<file path="src/rtl/instr_fetch_unit.sv">
// Instruction fetch stage: PC, instruction-memory request handshake, IF/ID register
// with a one-entry skid buffer, and redirect handling with in-flight response drop.
module instr_fetch_unit #(
    parameter logic [31:0] RESET_PC  = 32'h0000_0000,
    parameter logic [31:0] NOP_INSTR = 32'h0000_0013
) (
    input  logic        clk,
    input  logic        rst_n,
    input  logic        stall,
    input  logic        redirect,
    input  logic [31:0] redirect_pc,
    output logic        imem_req,
    output logic [31:0] imem_addr,
    input  logic        imem_ready,
    input  logic [31:0] imem_rdata,
    output logic        if_valid,
    output logic [31:0] if_pc,
    output logic [31:0] if_instr,
    output logic [6:0]  if_opcode
);

    typedef enum logic [1:0] {
        StBoot,
        StFetch,
        StHold,
        StDrop
    } state_e;

    localparam logic [31:0] PcMask      = 32'hFFFF_FFFC;
    localparam logic [31:0] ResetPcWord = RESET_PC & PcMask;

    state_e      state_q, state_d;
    logic [31:0] pc_q, pc_d;
    logic [31:0] target_q, target_d;
    logic        if_valid_q, if_valid_d;
    logic [31:0] if_pc_q, if_pc_d;
    logic [31:0] if_instr_q, if_instr_d;
    logic        skid_valid_q, skid_valid_d;
    logic [31:0] skid_pc_q, skid_pc_d;
    logic [31:0] skid_instr_q, skid_instr_d;

    logic [31:0] redirect_word;

    assign redirect_word = redirect_pc & PcMask;

    always_ff @(posedge clk or negedge rst_n) begin
        if (!rst_n) begin
            state_q      <= StBoot;
            pc_q         <= ResetPcWord;
            target_q     <= 32'h0;
            if_valid_q   <= 1'b0;
            if_pc_q      <= 32'h0;
            if_instr_q   <= NOP_INSTR;
            skid_valid_q <= 1'b0;
            skid_pc_q    <= 32'h0;
            skid_instr_q <= 32'h0;
        end else begin
            state_q      <= state_d;
            pc_q         <= pc_d;
            target_q     <= target_d;
            if_valid_q   <= if_valid_d;
            if_pc_q      <= if_pc_d;
            if_instr_q   <= if_instr_d;
            skid_valid_q <= skid_valid_d;
            skid_pc_q    <= skid_pc_d;
            skid_instr_q <= skid_instr_d;
        end
    end

    always_comb begin
        state_d      = state_q;
        pc_d         = pc_q;
        target_d     = target_q;
        if_valid_d   = if_valid_q;
        if_pc_d      = if_pc_q;
        if_instr_d   = if_instr_q;
        skid_valid_d = skid_valid_q;
        skid_pc_d    = skid_pc_q;
        skid_instr_d = skid_instr_q;
        imem_req     = 1'b0;

        unique case (state_q)
            StBoot: begin
                state_d = StFetch;
            end

            StFetch: begin
                imem_req = 1'b1;
                if (redirect) begin
                    if_valid_d   = 1'b0;
                    if_instr_d   = NOP_INSTR;
                    skid_valid_d = 1'b0;
                    if (imem_ready) begin
                        pc_d = redirect_word;
                    end else begin
                        // Response still owed for the old address; swallow it first.
                        target_d = redirect_word;
                        state_d  = StDrop;
                    end
                end else if (imem_ready) begin
                    pc_d = pc_q + 32'd4;
                    if (!stall || !if_valid_q) begin
                        if_valid_d = 1'b1;
                        if_pc_d    = pc_q;
                        if_instr_d = imem_rdata;
                    end else begin
                        skid_valid_d = 1'b1;
                        skid_pc_d    = pc_q;
                        skid_instr_d = imem_rdata;
                        state_d      = StHold;
                    end
                end else if (!stall) begin
                    if_valid_d = 1'b0;
                end
            end

            StHold: begin
                if (redirect) begin
                    if_valid_d   = 1'b0;
                    if_instr_d   = NOP_INSTR;
                    skid_valid_d = 1'b0;
                    pc_d         = redirect_word;
                    state_d      = StFetch;
                end else if (!stall) begin
                    if_valid_d   = skid_valid_q;
                    if_pc_d      = skid_pc_q;
                    if_instr_d   = skid_instr_q;
                    skid_valid_d = 1'b0;
                    state_d      = StFetch;
                end
            end

            StDrop: begin
                imem_req   = 1'b1;
                if_valid_d = 1'b0;
                if (redirect) begin
                    if_instr_d   = NOP_INSTR;
                    skid_valid_d = 1'b0;
                    if (imem_ready) begin
                        pc_d    = redirect_word;
                        state_d = StFetch;
                    end else begin
                        target_d = redirect_word;
                    end
                end else if (imem_ready) begin
                    pc_d    = target_q;
                    state_d = StFetch;
                end
            end

            default: begin
                state_d = StBoot;
            end
        endcase
    end

    // The address register only advances once the memory has answered.
    assign imem_addr = pc_q;
    assign if_valid  = if_valid_q;
    assign if_pc     = if_pc_q;
    assign if_instr  = if_instr_q;
    assign if_opcode = if_instr_q[6:0];

endmodule

</file>
<file path="config.mk">
export PLATFORM = ihp-sg13g2
export DESIGN_NAME = instr_fetch_unit
export DESIGN_NICKNAME = d
export VERILOG_FILES = /design/src/rtl/instr_fetch_unit.sv
export SDC_FILE = /design/constraint.sdc
export NUM_CORES = 1
export LEC_CHECK = 0
export BUFFER_PORTS_ARGS = -buffer_cell sg13g2_buf_2
export CAP_MARGIN = 20
export CORE_AREA = 17 17 213 216
export DETAILED_ROUTE_END_ITERATION = 16
export DIE_AREA = 0 0 230 233
export PLACE_DENSITY = 0.73
export RECOVER_POWER = 100
export SLEW_MARGIN = 20
export SYNTH_ARGS = -nofsm -noshare
export SYNTH_HDL_FRONTEND = slang
export SYNTH_SLANG_ARGS = --single-unit
</file>
<file path="constraint.sdc">
create_clock -name clk -period 2.91 [get_ports clk]
set_clock_uncertainty 0.2 [all_clocks]
set_input_delay 0.4365 -clock clk [delete_from_list [all_inputs] [get_ports clk]]
set_output_delay 0.4365 -clock clk [all_outputs]
set_load 0.02 [all_outputs]
</file>
<file path="ihp-sg13g2_excerpts/config.mk">
# Excerpt of ihp-sg13g2/config.mk
# The design's config.mk overrides what is set with ?=.
export DONT_USE_CELLS += \
sg13g2_lgcp_1 \
sg13g2_sighold \
sg13g2_slgcp_1 \
sg13g2_dfrbp_2
export IO_PLACER_V ?= Metal2
export IO_PLACER_H ?= Metal3
export CORE_MARGIN ?= 17.5
export PLACE_DENSITY ?= 0.65
export MIN_ROUTING_LAYER    ?= Metal2
export MAX_ROUTING_LAYER    ?= Metal5
</file>
<file path="ihp-sg13g2_excerpts/tech.lef">
# Excerpt of ihp-sg13g2/lef/sg13g2_tech.lef
LAYER Metal1
  TYPE ROUTING ;
  DIRECTION HORIZONTAL ;
  PITCH 0.42 ;
  WIDTH 0.16 ;
END Metal1
LAYER Metal2
  TYPE ROUTING ;
  DIRECTION VERTICAL ;
  PITCH 0.48 ;
  WIDTH 0.20 ;
END Metal2
LAYER Metal3
  TYPE ROUTING ;
  DIRECTION HORIZONTAL ;
  PITCH 0.42 ;
  WIDTH 0.20 ;
END Metal3
LAYER Metal4
  TYPE ROUTING ;
  DIRECTION VERTICAL ;
  PITCH 0.48 ;
  WIDTH 0.20 ;
END Metal4
LAYER Metal5
  TYPE ROUTING ;
  DIRECTION HORIZONTAL ;
  PITCH 0.42 ;
  WIDTH 0.20 ;
END Metal5
# Excerpt of ihp-sg13g2/lef/sg13g2_stdcell.lef
SITE CoreSite
  CLASS CORE ;
  SIZE 0.48 BY 3.78 ;
END CoreSite
</file>
<file path="ihp-sg13g2_excerpts/setRC.tcl">
# Excerpt of ihp-sg13g2/setRC.tcl
# Resistance in kohm and capacitance in pF, per um of wire. Final timing uses extracted values instead.
set_layer_rc -layer Metal2 -resistance 2.53519E-03 -capacitance 1.69121E-04
set_layer_rc -layer Metal3 -resistance 1.54329E-03 -capacitance 1.82832E-04
set_layer_rc -layer Metal4 -resistance 6.31424E-04 -capacitance 1.66454E-04
set_layer_rc -layer Metal5 -resistance 6.84051E-04 -capacitance 8.57431E-05
set_wire_rc -signal -resistance 2.07259E-03 -capacitance 1.73072E-04
set_wire_rc -clock -resistance 2.48603E-03 -capacitance 1.44812E-04
</file>
<file path="ihp-sg13g2_excerpts/cells.lib">
/* An excerpt, not the whole library; the values are those that the flow read. It holds, for a
   selection of cell families, the type with the most total area after synthesis of the first run.
   It also covers part of the worst setup path after layout of the first run. Delay tables are given
   for some arcs of that path, cut to the rows and columns near its slews and loads. Everything else
   is left out. */
/* ihp-sg13g2/lib/sg13g2_stdcell_typ_1p20V_25C.lib */
library (sg13g2_stdcell_typ_1p20V_25C) {
  delay_model : table_lookup;
  capacitive_load_unit (1,pf);
  leakage_power_unit : "1pW";
  time_unit : "1ns";
  voltage_unit : "1V";
  nom_temperature : 25;
  nom_voltage : 1.2;
  operating_conditions (sg13g2_stdcell_typ_1p20V_25C) {
    process : 1;
    temperature : 25;
    voltage : 1.2;
  }
  lu_table_template (TIMING_DELAY_7x7ds1) {
    variable_1 : input_net_transition;
    variable_2 : total_output_net_capacitance;
  }
  cell (sg13g2_a21oi_1) {
    area : 9.072;
    cell_leakage_power : 114.477;
    pin (Y) {
      direction : "output";
      function : "!((A1*A2)+B1)";
    }
    pin (A1) {
      direction : "input";
      capacitance : 0.00301392;
    }
    pin (A2) {
      direction : "input";
      capacitance : 0.00304949;
    }
    pin (B1) {
      direction : "input";
      capacitance : 0.00287829;
    }
  }
  cell (sg13g2_buf_1) {
    area : 7.2576;
    pin (X) {
      direction : "output";
      function : "A";
      timing () {
        related_pin : "A";
        timing_sense : positive_unate;
        timing_type : combinational;
        cell_rise (TIMING_DELAY_7x7ds1) {
          index_1 ("0.0186, 0.0966, 0.174, 0.3294, 0.6408");
          index_2 ("0.001, 0.0234, 0.039, 0.0648");
          values ( \
            "0.0497009, 0.115315, 0.158891, 0.230819", \
            "0.0829743, 0.149228, 0.192875, 0.26469", \
            "0.103788, 0.170779, 0.214343, 0.286279", \
            "0.132908, 0.202704, 0.246186, 0.317797", \
            "0.172056, 0.249008, 0.292117, 0.363637" \
          );
        }
      }
    }
    pin (A) {
      direction : "input";
      capacitance : 0.00226339;
    }
  }
  cell (sg13g2_dfrbpq_1) {
    area : 48.9888;
    cell_leakage_power : 510.516;
    pin (Q) {
      direction : "output";
      function : "IQ";
      timing () {
        related_pin : "CLK";
        timing_sense : non_unate;
        timing_type : rising_edge;
        cell_rise (TIMING_DELAY_7x7ds1) {
          index_1 ("0.0186, 0.0966");
          index_2 ("0.001, 0.0234, 0.039");
          values ( \
            "0.156312, 0.221556, 0.264872", \
            "0.193883, 0.259702, 0.303134" \
          );
        }
      }
    }
    pin (CLK) {
      direction : "input";
      capacitance : 0.00276968;
    }
    pin (D) {
      direction : "input";
      capacitance : 0.00141962;
    }
    pin (RESET_B) {
      direction : "input";
      capacitance : 0.00508666;
    }
    ff (IQ,IQN) {
      clear : "RESET_B'";
      clocked_on : "CLK";
      next_state : "D";
    }
  }
  cell (sg13g2_mux2_1) {
    area : 18.144;
    cell_leakage_power : 246.339;
    pin (X) {
      direction : "output";
      function : "(!S*A0)+(S*A1)";
    }
    pin (A0) {
      direction : "input";
      capacitance : 0.00278055;
    }
    pin (A1) {
      direction : "input";
      capacitance : 0.00288461;
    }
    pin (S) {
      direction : "input";
      capacitance : 0.00505031;
    }
  }
  cell (sg13g2_nand2_1) {
    area : 7.2576;
    pin (Y) {
      direction : "output";
      function : "!(A*B)";
      timing () {
        related_pin : "A";
        timing_sense : negative_unate;
        timing_type : combinational;
        cell_fall (TIMING_DELAY_7x7ds1) {
          index_1 ("0.0186, 0.0966, 0.174");
          index_2 ("0.0234, 0.039");
          values ( \
            "0.124142, 0.187883", \
            "0.165599, 0.230177", \
            "0.201198, 0.27019" \
          );
        }
      }
    }
    pin (A) {
      direction : "input";
      capacitance : 0.00288593;
    }
    pin (B) {
      direction : "input";
      capacitance : 0.00297812;
    }
  }
  cell (sg13g2_nor2_1) {
    area : 7.2576;
    pin (Y) {
      direction : "output";
      function : "!(A+B)";
      timing () {
        related_pin : "B";
        timing_sense : negative_unate;
        timing_type : combinational;
        cell_rise (TIMING_DELAY_7x7ds1) {
          index_1 ("0.0186, 0.0966, 0.174");
          index_2 ("0.039, 0.0648");
          values ( \
            "0.257977, 0.406183", \
            "0.293381, 0.442158", \
            "0.327929, 0.476635" \
          );
        }
      }
    }
    pin (A) {
      direction : "input";
      capacitance : 0.00304068;
    }
    pin (B) {
      direction : "input";
      capacitance : 0.00291906;
    }
  }
  cell (sg13g2_or2_1) {
    area : 9.072;
    pin (X) {
      direction : "output";
      function : "(A+B)";
      timing () {
        related_pin : "B";
        timing_sense : positive_unate;
        timing_type : combinational;
        cell_fall (TIMING_DELAY_7x7ds1) {
          index_1 ("0.174, 0.3294, 0.6408");
          index_2 ("0.001, 0.0234, 0.039");
          values ( \
            "0.140645, 0.207804, 0.244218", \
            "0.173712, 0.24389, 0.280525", \
            "0.219241, 0.296161, 0.333912" \
          );
        }
      }
    }
    pin (A) {
      direction : "input";
      capacitance : 0.00246875;
    }
    pin (B) {
      direction : "input";
      capacitance : 0.00229712;
    }
  }
}
</file>
### Use of the excerpt's cells after synthesis of the first run

Cells by type:

| cell type | count | area of all instances (um^2) |
|---|---|---|
| dfrbpq_1 | 194 | 9503.8 |
| mux2_1 | 130 | 2358.7 |
| a21oi_1 | 80 | 725.8 |
| nor2_1 | 81 | 587.9 |
| buf_1 | 78 | 566.1 |
| nand2_1 | 36 | 261.3 |
| or2_1 | 7 | 63.5 |
| types not in the excerpt (21) | 297 | 3000.8 |
| total | 903 | 17067.8 |

### Cell delays on the worst setup path of the routed design of the first run

Extracted parasitics: loads include the wires, and delays are computed at the effective capacitance, not at the whole load.

| launch | value |
|---|---|
| path kind | register -> register |
| launch clock arrival | 0.3676 ns |

Arcs:

| cell type | timing arc | edges | wire delay to the input (ns) | input slew (ns) | fanout | load (pF) | arc delay (ns) | arrival at the output (ns) |
|---|---|---|---|---|---|---|---|---|
| dfrbpq_1 | CLK -> Q | rise -> rise | 0.0000 | 0.0272 | 2 | 0.0078 | 0.1802 | 0.5478 |
| buf_1 | A -> X | rise -> rise | 0.0001 | 0.0418 | 8 | 0.0334 | 0.1531 | 0.7009 |
| nand2_1 | A -> Y | rise -> fall | 0.0004 | 0.1417 | 6 | 0.0287 | 0.2086 | 0.9099 |
| or2_1 | B -> X | fall -> fall | 0.0002 | 0.1808 | 6 | 0.0297 | 0.2236 | 1.1337 |
| nor2_1 | B -> Y | fall -> rise | 0.0008 | 0.1054 | 8 | 0.0442 | 0.3265 | 1.4610 |
| buf_1 | A -> X | rise -> rise | 0.0008 | 0.3726 | 8 | 0.0507 | 0.2846 | 1.7464 |
| buf_1 | A -> X | rise -> rise | 0.0011 | 0.2120 | 8 | 0.0565 | 0.2702 | 2.0176 |
| mux2_1 | S -> X | rise -> fall | 0.0007 | 0.2345 | 1 | 0.0062 | 0.2204 | 2.2388 |

| end of the path | value |
|---|---|
| data arrival time | 2.2389 ns |
| required time | 2.9638 ns |
| setup slack | 0.7249 ns |

==> results by group, run 1 <==
Critical path
  – FF-to-FF Start: state_q[0]
  – CP max FO: 8
  – Worst reg-to-reg setup slack: 0.72 ns
  – Worst reg2reg endpoint: skid_instr_q[25]
  – Arr. time, crit path: ~2.2 ns
  – Worst Path Required: 2.96 ns
  – Crit Path Class: reg2reg
  – Reg2Reg Depth: 7
  – Worst setup SP type: register
  – Setup crit end kind: register

STA
  – Min Tclk post-route: approximately 2.2 ns
  – Period Utilization, post-route: 0.7509
  – Final hold vios: 0
  – Slew HR: 0.7664
  – Worst Max-Slew Pin Slew: just under 0.6 ns
  – Pins over their fanout limit: 1
  – Slew Limit Fails: 0
  – Final Setup Violations: 0
  – RSZ-0062 raised after global routing: no
  – Setup TNS: 0 ns
  – Final worst hold slack: 0.06238 ns
  – FMAX: roughly 460 MHz

Floorplan
  – Die height: 233 um
  – Width of the die: 230 um
  – Core Box Area: 38400 um^2
  – Cell Rows: 52
  – Tap Cells: 0
  – Die footprint: between 50000 and 60000 um^2
  – Initial cell density of the core: 0.4445
  – Io pins: 174

Clocking
  – CTS buffer count: 49
  – Clock-pin slew on the worst setup and hold paths: 0.03 ns
  – H-tree lvl count: 5
  – Clk Latency, worst-skew pair: between 0.3 and 0.4 ns
  – Hold Buf Count CTS: 0
  – Setup Fix Bufs, Post-CTS: 0
  – Post-CTS sizing: 0
  – CTS sink count: slightly below 200
  – CTS tree: built
  – Clock Tree Buf Depth: 3
  – CTS root buf: buf_8

Final layout
  – Ant diodes: 0
  – Non-filler cells, final: 1157
  – Area delta synth->final: 17.78%
  – Final Cell Area: between 20000 and 25000 um^2
  – Fillers: 2136
  – Nets: 1226
  – Share of cells above drive strength 1: 0.09939

Min path
  – HP Class: in2reg
  – WHS Path Cells: 2
  – Hold EP: skid_instr_q[13]
  – Hold Path Origin: imem_rdata[13]

Run status
  – Status: complete, but fails checks
  – Failing checks: max-fanout violations

Global routing
  – First-pass GRT wire length: around 56 mm
  – Pin count of the biggest net entering global routing: 17
  – GRT busiest layer: Metal2
  – Remaining global-route overflow: 0
  – Number of global-route vias before repair: between 7k and 8k
  – Metal3 Usage GRT: 0.1468
  – Metal2 global-route usage: 0.2133
  – Initial antenna violation count: 0
  – GR Util Metal4: 0.001761
  – Overall Global Routing Usage: 0.08896

Power and ir drop
  – Pwr/cell area: 403.7 nW/um^2
  – Leak: roughly 1.3 uW
  – Pwr Total: 8116 uW
  – Worst vdd ir: 4.969 mV

Yosys
  – Xor/xnor share of the synthesized area: 0
  – #FFs+latches synth: 194
  – Synth Area per Inst: 18.90 um^2
  – Netlist cell types: 28
  – Register area share after synthesis: 0.5568
  – Compound-cell area share of the yosys netlist: 0.1283
  – Ys Warns: 1
  – Simple-gate area share of the yosys netlist: 0.1263
  – Largest family of logic cells by synthesized area: multiplexers
  – Post-synthesis mux area share: 0.1382
  – Post-synthesis cell count: 903
  – Synthesized Nets: 972
  – Mapped Area: 17070 um^2

Routing
  – Post-DRT Antenna Nets: 0
  – First-pass detailed-route iteration total: 5
  – DR vias/cell: 6.573
  – First DRT Iteration DRCs: 460
  – Routed wire length: 36.10 mm
  – # DRC: 0
  – DR WL/cell: 31.20 um
  – DR vias: about 7.6k

Run
  – Max-cap violations: 0

Placed design
  – Dpl cell area: between 15000 and 20000 um^2
  – Number of port buffers: 171
  – Post-DP HPWL: 28.24 mm
  – Cells after DPL: about 1.1k
  – Routability cong.: between 0.4 and 0.5
layout by cell type (no fill, tap or decap), drive strengths merged:
| master | Yosys | final |
|---|---|---|
| nor4 | 5 | 5 |
| o21ai | 56 | 56 |
| or3 | 2 | 2 |
| buf | 96 | 348 |
| or2 | 7 | 7 |
| nor3 | 15 | 15 |
| a21oi | 80 | 80 |
| nor2b | 15 | 15 |
| nand2 | 36 | 36 |
| and2 | 18 | 18 |
| nand3b | 5 | 5 |
| a22oi | 54 | 54 |
| nor2 | 81 | 81 |
| inv | 19 | 21 |
| mux2 | 130 | 130 |
| dfrbpq | 194 | 194 |
| and4 | 5 | 5 |
| a21o | 12 | 12 |
| and3 | 3 | 3 |
| or4 | 2 | 2 |
| nand4 | 14 | 14 |
| nand2b | 14 | 14 |
| nand3 | 25 | 25 |
| a221oi | 15 | 15 |
sequential cells by signal, indices dropped and copies added (netlist names):
name / cells
imem_addr: 32
skid_pc_q: 32
if_valid: 1
skid_instr_q: 32
state_q: 2
target_q: 30
if_pc: 32
skid_valid_q: 1
if_instr: 32
cell families after synthesis:
| group | Yosys count |
|---|---|
| compound gates | 217 |
| flops | 194 |
| buf+inv | 115 |
| mux | 130 |
| simple gates | 247 |
power by group:
part	internal (uW)	switching (uW)	total [uW]
logic	462	624	1090
registers	4340	258	4590
clock network	1630	803	2440
Yosys cell counts, drive strengths merged:
cell	count	area [um^2]
a21o	12	152.4
a21oi	80	725.8
a221oi	15	217.7
a22oi	54	585.8
and2	18	163.3
and3	3	38.10
and4	5	72.58
buf	96	756.6
dfrbpq	194	9504
inv	19	103.4
mux2	130	2359
nand2	36	261.3
nand2b	14	127.0
nand3	25	226.8
nand3b	5	63.50
nand4	14	152.4
nor2	81	587.9
nor2b	15	136.1
nor3	15	143.3
nor4	5	65.32
o21ai	56	508.0
or2	7	63.50
or3	2	25.40
or4	2	29.03
layout make-up:
cell class | instances | area [um^2] | area share
clock inverter | 2 | 10.89 | 0.0005415
clock buffer | 49 | 1504 | 0.07481
sequential | 194 | 9504 | 0.4727
inverter | 19 | 103.4 | 0.005144
timing repair buffer | 299 | 2288 | 0.1138
multi-input combinational | 594 | 6695 | 0.3330
per-stage QoR:
| step | setup WS [ns] | utilization |
|---|---|---|
| 6_report | 0.7249 | 0.5236 |
| 3_5_place_dp | 0.7277 | 0.4902 |
| 4_1_cts | 0.8423 | 0.5296 |
| 2_1_floorplan | 1.215 | - |
| 3_3_place_gp | 0.7510 | 0.4902 |
| 5_1_grt | 0.5442 | 0.5236 |
worst max-delay path by stage:
stage	depth (start not counted)	from	endpoint	slack (ns)
2_1_floorplan	9	redirect	imem_addr[20]	1.21
3_3_place_gp	7	imem_ready	skid_instr_q[23]	0.75
3_5_place_dp	8	imem_ready	if_pc[25]	0.73
4_1_cts	7	state_q[0]	skid_instr_q[25]	0.84
5_1_grt	7	state_q[0]	skid_instr_q[27]	0.54
6_report	7	state_q[0]	skid_instr_q[25]	0.72
critical path, cell delays in order (launching register included):
cell and delay [ns]:
dfrbpq_1 0.18, buf_1 0.15, nand2_1 0.21, or2_1 0.22, nor2_1 0.33, buf_1 0.28
buf_1 0.27, mux2_1 0.22
routing by layer:
| metal | part of all wire | wire length, um |
|---|---|---|
| Metal2 | 0.50 | 18220 |
| Metal3 | 0.46 | 16530 |
| Metal4 | 0.037 | 1346 |
| Metal5 | 0 | 0 |
No activity file was read; power rests on OpenSTA's default activity.
==> inputs of run 2 (changes only) <==
Settings changed: ABC_AREA set to 1, CORE_AREA 17 17 213 216 to 17 17 210 213, DIE_AREA 0 0 230 233 to 0 0 227 230, PLACE_DENSITY 0.73 to 0.76.
Clock period 2.91 ns to 1.96 ns, I/O delays scaled along.
==> run 2 against run 1 <==
  * The flow finishes with violations (max-fanout violations, negative setup slack)
  * Area after synthesis decreased by 3.6%
  * Setup slack got worse by 0.94 ns
  * Global-route usage increased by 0.63 points
  * Count of clock-buffer cells in the layout unchanged
  * Fmax increased by 0.32%
  * Sequential share of layout area decreased by 3.0 points
  * Routed wire length increased by 4.1%
  * Hold slack got worse by 0.034 ns
  * First-iteration DRC count decreased by 0.87%
==> results by group, run 2 <==
Power and ir drop
  – Leak: 1.135 uW (was 1.267 uW)
  – Seq pwr share: 0.532 (was 0.566)
  – Pwr/cell area: 693.6 nW/um^2 (was 403.7 nW/um^2)
  – Sw frac: 0.2559 (was 0.2076)
  – Combinational power share: 0.224 (was 0.134)
  – Internal Power: 11080 uW (was 6430 uW)
  – Worst vdd ir: 9.084 mV (was 4.969 mV)
  – Clk pwr share: 0.244 (was 0.300)
  – Net Switching: 3810 uW (was 1685 uW)

Routing
  – DR vias/cell: 6.037 (was 6.573)
  – DR vias: 8240 (was 7605)
  – # DRC: 0 (unchanged)
  – First DRT Iteration DRCs: 456 (was 460)
  – First-pass detailed-route iteration total: 4 (was 5)
  – Post-DRT Antenna Nets: 0 (unchanged)
  – Routed wire length: 37.57 mm (was 36.10 mm)
  – DR WL/cell: 27.52 um (was 31.20 um)

Placed design
  – Pre-CTS setup slack: -0.2037 ns (was 0.7277 ns)
  – Cells after DPL: 1236 (was 1106)
  – Routability cong.: 0.5113 (was 0.4873)
  – Dpl cell area: 18880 um^2 (was 18820 um^2)
  – Number of port buffers: 171 (unchanged)
  – Post-DP HPWL: 28.45 mm (was 28.24 mm)

Min path
  – WHS Path Cells: 4 (was 2)
  – Hold EP: state_q[0] (was skid_instr_q[13])
  – HP Class: in2reg (unchanged)
  – Hold Path Origin: stall (was imem_rdata[13])

STA
  – Period Utilization, post-route: 1.111 (was 0.7509)
  – Min Tclk post-route: 2.178 ns (was 2.185 ns)
  – Final WS setup: -0.2182 ns (was 0.7249 ns)
  – Slew HR: 0.8810 (was 0.7664)
  – Final hold vios: 0 (unchanged)
  – Final Setup Violations: 8 (was 0)
  – RSZ-0062 raised after global routing: yes (was no)
  – FMAX: 459.1 MHz (was 457.6 MHz)
  – Slew Limit Fails: 0 (unchanged)
  – Pins over their fanout limit: 1 (unchanged)
  – Worst Max-Slew Pin Slew: 0.2983 ns (was 0.5857 ns)

Global routing
  – Initial antenna violation count: 0 (unchanged)
  – Pin count of the biggest net entering global routing: 17 (unchanged)
  – Remaining global-route overflow: 0 (unchanged)
  – Overall Global Routing Usage: 0.09526 (was 0.08896)
  – First-pass GRT wire length: 58.01 mm (was 55.61 mm)
  – Number of global-route vias before repair: 8484 (was 7895)

Final layout
  – Non-filler cells, final: 1365 (was 1157)
  – Commonest non-fill, non-tap cell in the layout: buf_1 (unchanged)
  – Nets: 1434 (was 1226)
  – Share of cells above drive strength 1: 0.1443 (was 0.09939)
  – Utilization after layout: 0.5784 (was 0.5236)
  – Most frequent cells in the layout: buf_1 (247), dfrbpq_1 (191), o21ai_1 (112), nand2_1 (111), buf_2 (107) (was buf_1 (234), dfrbpq_1 (194), mux2_1 (130), nor2_1 (81), a21oi_1 (80))
  – Area delta synth->final: 30.46% (was 17.78%)
  – Final Cell Area: 21460 um^2 (was 20110 um^2)
  – Ant diodes: 0 (unchanged)

Floorplan
  – Io pins: 174 (unchanged)
  – Tap Cells: 0 (unchanged)
  – Initial cell density of the core: 0.4434 (was 0.4445)
  – Die height: 230 um (was 233 um)
  – Die footprint: 52210 um^2 (was 53590 um^2)
  – Cell Rows: 51 (was 52)
  – Core Box Area: 37110 um^2 (was 38400 um^2)
  – Width of the die: 227 um (was 230 um)

Critical path
  – FF-to-FF Start: imem_addr[3] (was state_q[0])
  – Worst Path Required: 2.01 ns (was 2.96 ns)
  – Reg2Reg Depth: 14 (was 7)
  – Crit-path slowest cell: nor3_2 (was nor2_1)
  – Cells along the critical path: nand3_1 > nor3_2 > nand4_1 > nor3_2 > nand4_1 > buf_2 > nor3_2 > nand4_1 > buf_2 > nor3_2 > nand4_1 > nand2_1 > nand2_2 > a21oi_2 (was buf_1 > nand2_1 > or2_1 > nor2_1 > buf_1 > buf_1 > mux2_1)
  – Crit Path Class: reg2reg (unchanged)
  – Setup crit end kind: register (unchanged)
  – Worst reg2reg endpoint: imem_addr[29] (was skid_instr_q[25])
  – Arr. time, crit path: 2.23 ns (was 2.24 ns)
  – Worst reg-to-reg setup slack: -0.22 ns (was 0.72 ns)
  – CP max FO: 6 (was 8)
  – Crit-path max cell delay: 0.21 ns (was 0.33 ns)
  – Worst setup SP type: register (unchanged)

Clocking
  – Clk Latency, worst-skew pair: 0.37 ns (about the same)
  – CTS buffer count: 49 (unchanged)
  – Clock-pin slew on the worst setup and hold paths: 0.03 ns (about the same)
  – CTS sink count: 194 (unchanged)
  – Clock Tree Buf Depth: 3 (unchanged)
  – CTS tree: built (unchanged)
  – H-tree lvl count: 5 (unchanged)
  – CTS root buf: buf_8 (unchanged)

Run
  – Max-cap violations: 0 (unchanged)

Run status
  – Status: complete, but fails checks (unchanged)
  – Failing checks: max-fanout violations, negative setup slack (was max-fanout violations)

Yosys
  – Synth Flop Type: dfrbpq_1 (unchanged)
  – Post-synthesis cell count: 957 (was 903)
  – Post-synth top cells: dfrbpq_1 (194), nand2_1 (116), o21ai_1 (112) (was dfrbpq_1 (194), mux2_1 (130), nor2_1 (81))
  – Ys Warns: 1 (unchanged)
  – Synth area leader: dfrbpq_1 (unchanged)
  – Top cells by area, synth: dfrbpq_1 (58%), o21ai_1 (6.2%), mux2_1 (5.6%) (was dfrbpq_1 (56%), mux2_1 (14%), a21oi_1 (4.3%))
  – Count leader, synth: dfrbpq_1 (unchanged)
  – #FFs+latches synth: 194 (unchanged)
  – Netlist cell types: 26 (was 28)
  – Register area share after synthesis: 0.5778 (was 0.5568)
  – Synth top area share: 0.5778 (was 0.5568)
  – Synthesized Nets: 1026 (was 972)
  – Synth Area per Inst: 17.19 um^2 (was 18.90 um^2)
  – Mapped Area: 16450 um^2 (was 17070 um^2)
==> run 2: changes by cell type after synthesis, moves of 11 or more <==
cell	delta
nand2_1	+80
mux2_1	-79
inv_1	+66
o21ai_1	+56
and2_1	-16
buf_1	-14
nor2b_1	-14
nand2b_1	-13
buf_2	-11
nor2_1	+11
==> run 2: worst max-delay path by stage <==
stage	from	to	cells after the start
after floorplan	imem_addr[2]	imem_addr[29]	13
after global placement	imem_addr[2]	imem_addr[29]	14
after detailed placement	imem_addr[2]	imem_addr[29]	14
after CTS	imem_addr[3]	imem_addr[29]	14
after global routing	imem_addr[4]	imem_addr[31]	14
final	imem_addr[3]	imem_addr[29]	14
==> run 2: power by group through the flow <==
stage | Combinational, uW | Sequential, uW | Clock [uW]
2_1_floorplan | 1580 | 8220 | 0
3_3_place_gp | 3260 | 7910 | 0
3_5_place_dp | 3310 | 7950 | 0
4_1_cts | 3450 | 7920 | 3660
5_1_grt | 3680 | 8030 | 3820
6_report | 3340 | 7920 | 3630
==> run 2: cell type report <==
cell class                      count  area [um^2]
Clock buffer                       49         1504
Clock inverter                      2        10.89
Fill cell                        1940        15640
Inverter                           91        509.8
Multi-Input combinational cell    600         5908
Sequential cell                   194         9509
Timing Repair Buffer              429         4021
==> run 2: worst max-delay path, delay by kind of cell (launching register included) <==
family / cells / cell delay, ns
flops: 1 / 0.19
compound gates: 1 / 0.05
simple gates: 11 / 1.38
buf+inv: 2 / 0.22
==> run 2: repair_timing <==
item | CTS | global route
pin swaps | 10 | 11
resized for setup | 12 | 8
setup buffers | 20 | 7
hold buffers | 63 | 0
hold endpoints to repair | 103 | 0
endpoints found under the setup margin | 7 | 13
==> run 2: cell families (layout without fill, tap and decap cells) <==
group | count (synthesis) | count (layout) | synth area share
AND/OR/NAND/NOR | 269 | 269 | 0.1286
flip-flops | 194 | 194 | 0.5778
buffers and inverters | 163 | 571 | 0.06707
AO/OA/AOI/OAI | 280 | 280 | 0.1703
multiplexers | 51 | 51 | 0.05626
==> run 2: per-stage QoR <==
stage               TNS (ns)  total power [uW]  hold WS (ns)
CTS                  -0.5787             15030      0.009727
floorplan             -1.615              9807       0.06656
finish                -1.450             14890       0.02801
global route          -2.254             15530       0.01580
global placement     -0.1807             11170       0.07497
detailed placement   -0.6445             11270       0.08031
==> run 2: routing by layer <==
layer / track usage / up-vias / routed length (um)
Metal1: - / 4280 / -
Metal4: 0.001614 / 2 / 1039
Metal2: 0.2338 / 3764 / 19500
Metal5: 0 / - / 3
Metal3: 0.1545 / 194 / 17030
==> inputs of run 3 (changes only) <==
Settings changed: ABC_AREA 1 to 0, CORE_AREA 17 17 210 213 to 17 17 213 216, DIE_AREA 0 0 227 230 to 0 0 230 233.
==> run 3 against run 2 <==
  * Non-clock buffer count is 39 lower
  * Sequential power fell by 14%
  * The flow finishes with violations (max-fanout violations)
  * Sequential share of layout area rose by 0.12 points
==> results by group, run 3 (same netlist as run 1, synthesis figures left out) <==
Critical path
  – Worst setup SP type: register (unchanged)
  – Crit-path max cell delay: 0.26 ns (was 0.21 ns)
  – FF-to-FF Start: state_q[1] (was imem_addr[3])
  – Most frequent CP cell: buf_1
  – Cells along the critical path: or2_1 > buf_1 > nor2_1 > a22oi_1 > buf_1 > buf_1 > nor2_1 > a21oi_1 (was nand3_1 > nor3_2 > nand4_1 > nor3_2 > nand4_1 > buf_2 > nor3_2 > nand4_1 > buf_2 > nor3_2 > nand4_1 > nand2_1 > nand2_2 > a21oi_2)
  – Crit Path Class: reg2reg (unchanged)
  – Worst reg-to-reg setup slack: 0.14 ns (was -0.22 ns)
  – Reg2Reg Depth: 8 (was 14)
  – Worst Path Required: 2.00 ns (was 2.01 ns)
  – Crit-path slowest cell: dfrbpq_1 (was nor3_2)
  – Worst reg2reg endpoint: if_instr[21] (was imem_addr[29])
  – Setup crit end kind: register (unchanged)
  – Arr. time, crit path: 1.85 ns (was 2.23 ns)
  – CP max FO: 8 (was 6)

Min path
  – HP Class: in2reg (unchanged)
  – WHS Path Cells: 3 (was 4)
  – Hold EP: if_valid (was state_q[0])
  – Hold Path Origin: imem_ready (was stall)

Routing
  – Top Layer Used: Metal5 (unchanged)
  – Metal3 WL: 16.79 mm (was 17.03 mm)
  – DR WL/cell: 30.37 um (was 27.52 um)
  – Post-DRT Antenna Nets: 0 (unchanged)
  – WL Metal4: 1.369 mm (was 1.039 mm)
  – First DRT Iteration DRCs: 626 (was 456)
  – DRT Metal2 WL: 19.72 mm (was 19.50 mm)
  – DR vias/cell: 6.529 (was 6.037)
  – First-pass detailed-route iteration total: 5 (was 4)
  – DR vias: 8148 (was 8240)
  – Routed wire length: 37.90 mm (was 37.57 mm)
  – # DRC: 0 (unchanged)

Clocking
  – Clk Latency, worst-skew pair: 0.37 ns (about the same)
  – CTS sink count: 194 (unchanged)
  – CTS buffer count: 49 (unchanged)
  – H-tree lvl count: 5 (unchanged)
  – CTS tree: built (unchanged)
  – CTS root buf: buf_8 (unchanged)
  – Clock Tree Buf Depth: 3 (unchanged)
  – Post-CTS sizing: 0 (was 12)
  – Clock-pin slew on the worst setup and hold paths: 0.03 ns (about the same)

Floorplan
  – Die height: 233 um (was 230 um)
  – Io pins: 174 (unchanged)
  – Cell Rows: 52 (was 51)
  – Width of the die: 230 um (was 227 um)
  – Tap Cells: 0 (unchanged)
  – Initial cell density of the core: 0.4445 (was 0.4434)
  – Die footprint: 53590 um^2 (was 52210 um^2)
  – Core Box Area: 38400 um^2 (was 37110 um^2)

Run status
  – Status: complete, but fails checks (unchanged)
  – Failing checks: max-fanout violations (was max-fanout violations, negative setup slack)

Final layout
  – Nets: 1317 (was 1434)
  – Most frequent cells in the layout: buf_1 (258), dfrbpq_1 (194), mux2_1 (130), nor2_1 (81), a21oi_1 (80) (was buf_1 (247), dfrbpq_1 (191), o21ai_1 (112), nand2_1 (111), buf_2 (107))
  – Final Cell Area: 21390 um^2 (was 21460 um^2)
  – Commonest non-fill, non-tap cell in the layout: buf_1 (unchanged)
  – Area delta synth->final: 25.31% (was 30.46%)
  – Fillers: 2080 (was 1940)
  – Share of cells above drive strength 1: 0.09615 (was 0.1443)
  – Ant diodes: 0 (unchanged)

STA
  – Period Utilization, post-route: 0.9262 (was 1.111)
  – FMAX: 550.9 MHz (was 459.1 MHz)
  – Final Setup Violations: 0 (was 8)
  – Pins over their fanout limit: 1 (unchanged)
  – Slew HR: 0.8712 (was 0.8810)
  – Setup TNS: 0 ns (was -1.450 ns)
  – Slew Limit Fails: 0 (unchanged)
  – Final hold vios: 0 (unchanged)
  – Min Tclk post-route: 1.815 ns (was 2.178 ns)
  – Worst Max-Slew Pin Slew: 0.3230 ns (was 0.2983 ns)
  – RSZ-0062 raised after global routing: no (was yes)

Power and ir drop
  – Leak: 1.206 uW (was 1.135 uW)
  – Worst vdd ir: 6.168 mV (was 9.084 mV)
  – Pwr/cell area: 568.7 nW/um^2 (was 693.6 nW/um^2)
  – Pwr Total: 12160 uW (was 14890 uW)

Placed design
  – Dpl cell area: 19130 um^2 (was 18880 um^2)
  – Post-DP HPWL: 28.72 mm (was 28.45 mm)
  – Number of port buffers: 171 (unchanged)
  – Routability cong.: 0.4834 (was 0.5113)

Run
  – Max-cap violations: 0 (unchanged)

Global routing
  – Overall Global Routing Usage: 0.09293 (was 0.09526)
  – Remaining global-route overflow: 0 (unchanged)
  – Pin count of the biggest net entering global routing: 17 (unchanged)
  – Number of global-route vias before repair: 8332 (was 8484)
  – Initial antenna violation count: 0 (unchanged)
  – First-pass GRT wire length: 58.38 mm (was 58.01 mm)
## run 3: what timing repair did
item / 4_1_cts / 5_1_grt
endpoints found under the hold margin: 106 / 0
setup buffers: 0 / 0
hold buffers: 63 / 0
## run 3: worst max path at each step
stage | start | end | slack (ns) | cells past startpoint
final | state_q[1] | if_instr[21] | 0.14 | 8
after global routing | state_q[1] | if_instr[21] | 0.02 | 8
after CTS | imem_addr[13] | imem_addr[28] | 0.18 | 6
after detailed placement | redirect | target_q[20] | 0.08 | 8
after global placement | redirect | skid_instr_q[4] | 0.17 | 7
after floorplan | imem_addr[10] | imem_addr[20] | 0.36 | 7
## run 3: per-layer routing
metal,vias up,GRT usage
Metal1,4053,-
Metal2,3866,0.2293
Metal3,224,0.1486
Metal4,5,0.001281
Metal5,-,0
## run 3: cell type report
| cell class | count | area, um^2 | share of cell area |
|---|---|---|---|
| clock buffer | 49 | 1504 | 0.07032 |
| clock inverter | 2 | 10.89 | 0.0005089 |
| inverter | 19 | 103.4 | 0.004835 |
| multi-input combinational | 594 | 6706 | 0.3135 |
| sequential | 194 | 9504 | 0.4443 |
| timing repair buffer | 390 | 3562 | 0.1665 |
## run 3: report_power, final
| part | internal (uW) | switching (uW) |
|---|---|---|
| sequential | 6440 | 363 |
| combinational | 769 | 984 |
| clock | 2420 | 1190 |
## run 3: critical path: cells and delay by family, from the launching register on
family | cells | cell delay, ns
buffers and inverters | 3 | 0.60
AND/OR/NAND/NOR | 3 | 0.39
flip-flops | 1 | 0.26
AO/OA/AOI/OAI | 2 | 0.24
## run 3: per-stage QoR
stage	worst slack [ns]	cells	hold WS (ns)	utilization
global placement	0.1714	1133	0.07662	0.4980
CTS	0.1779	1248	0.01965	0.5644
finish	0.1447	1248	0.03414	0.5570
detailed placement	0.07896	1134	0.07958	0.4982
floorplan	0.3563	903	0.06167	-
global route	0.02364	1248	0.007678	0.5570
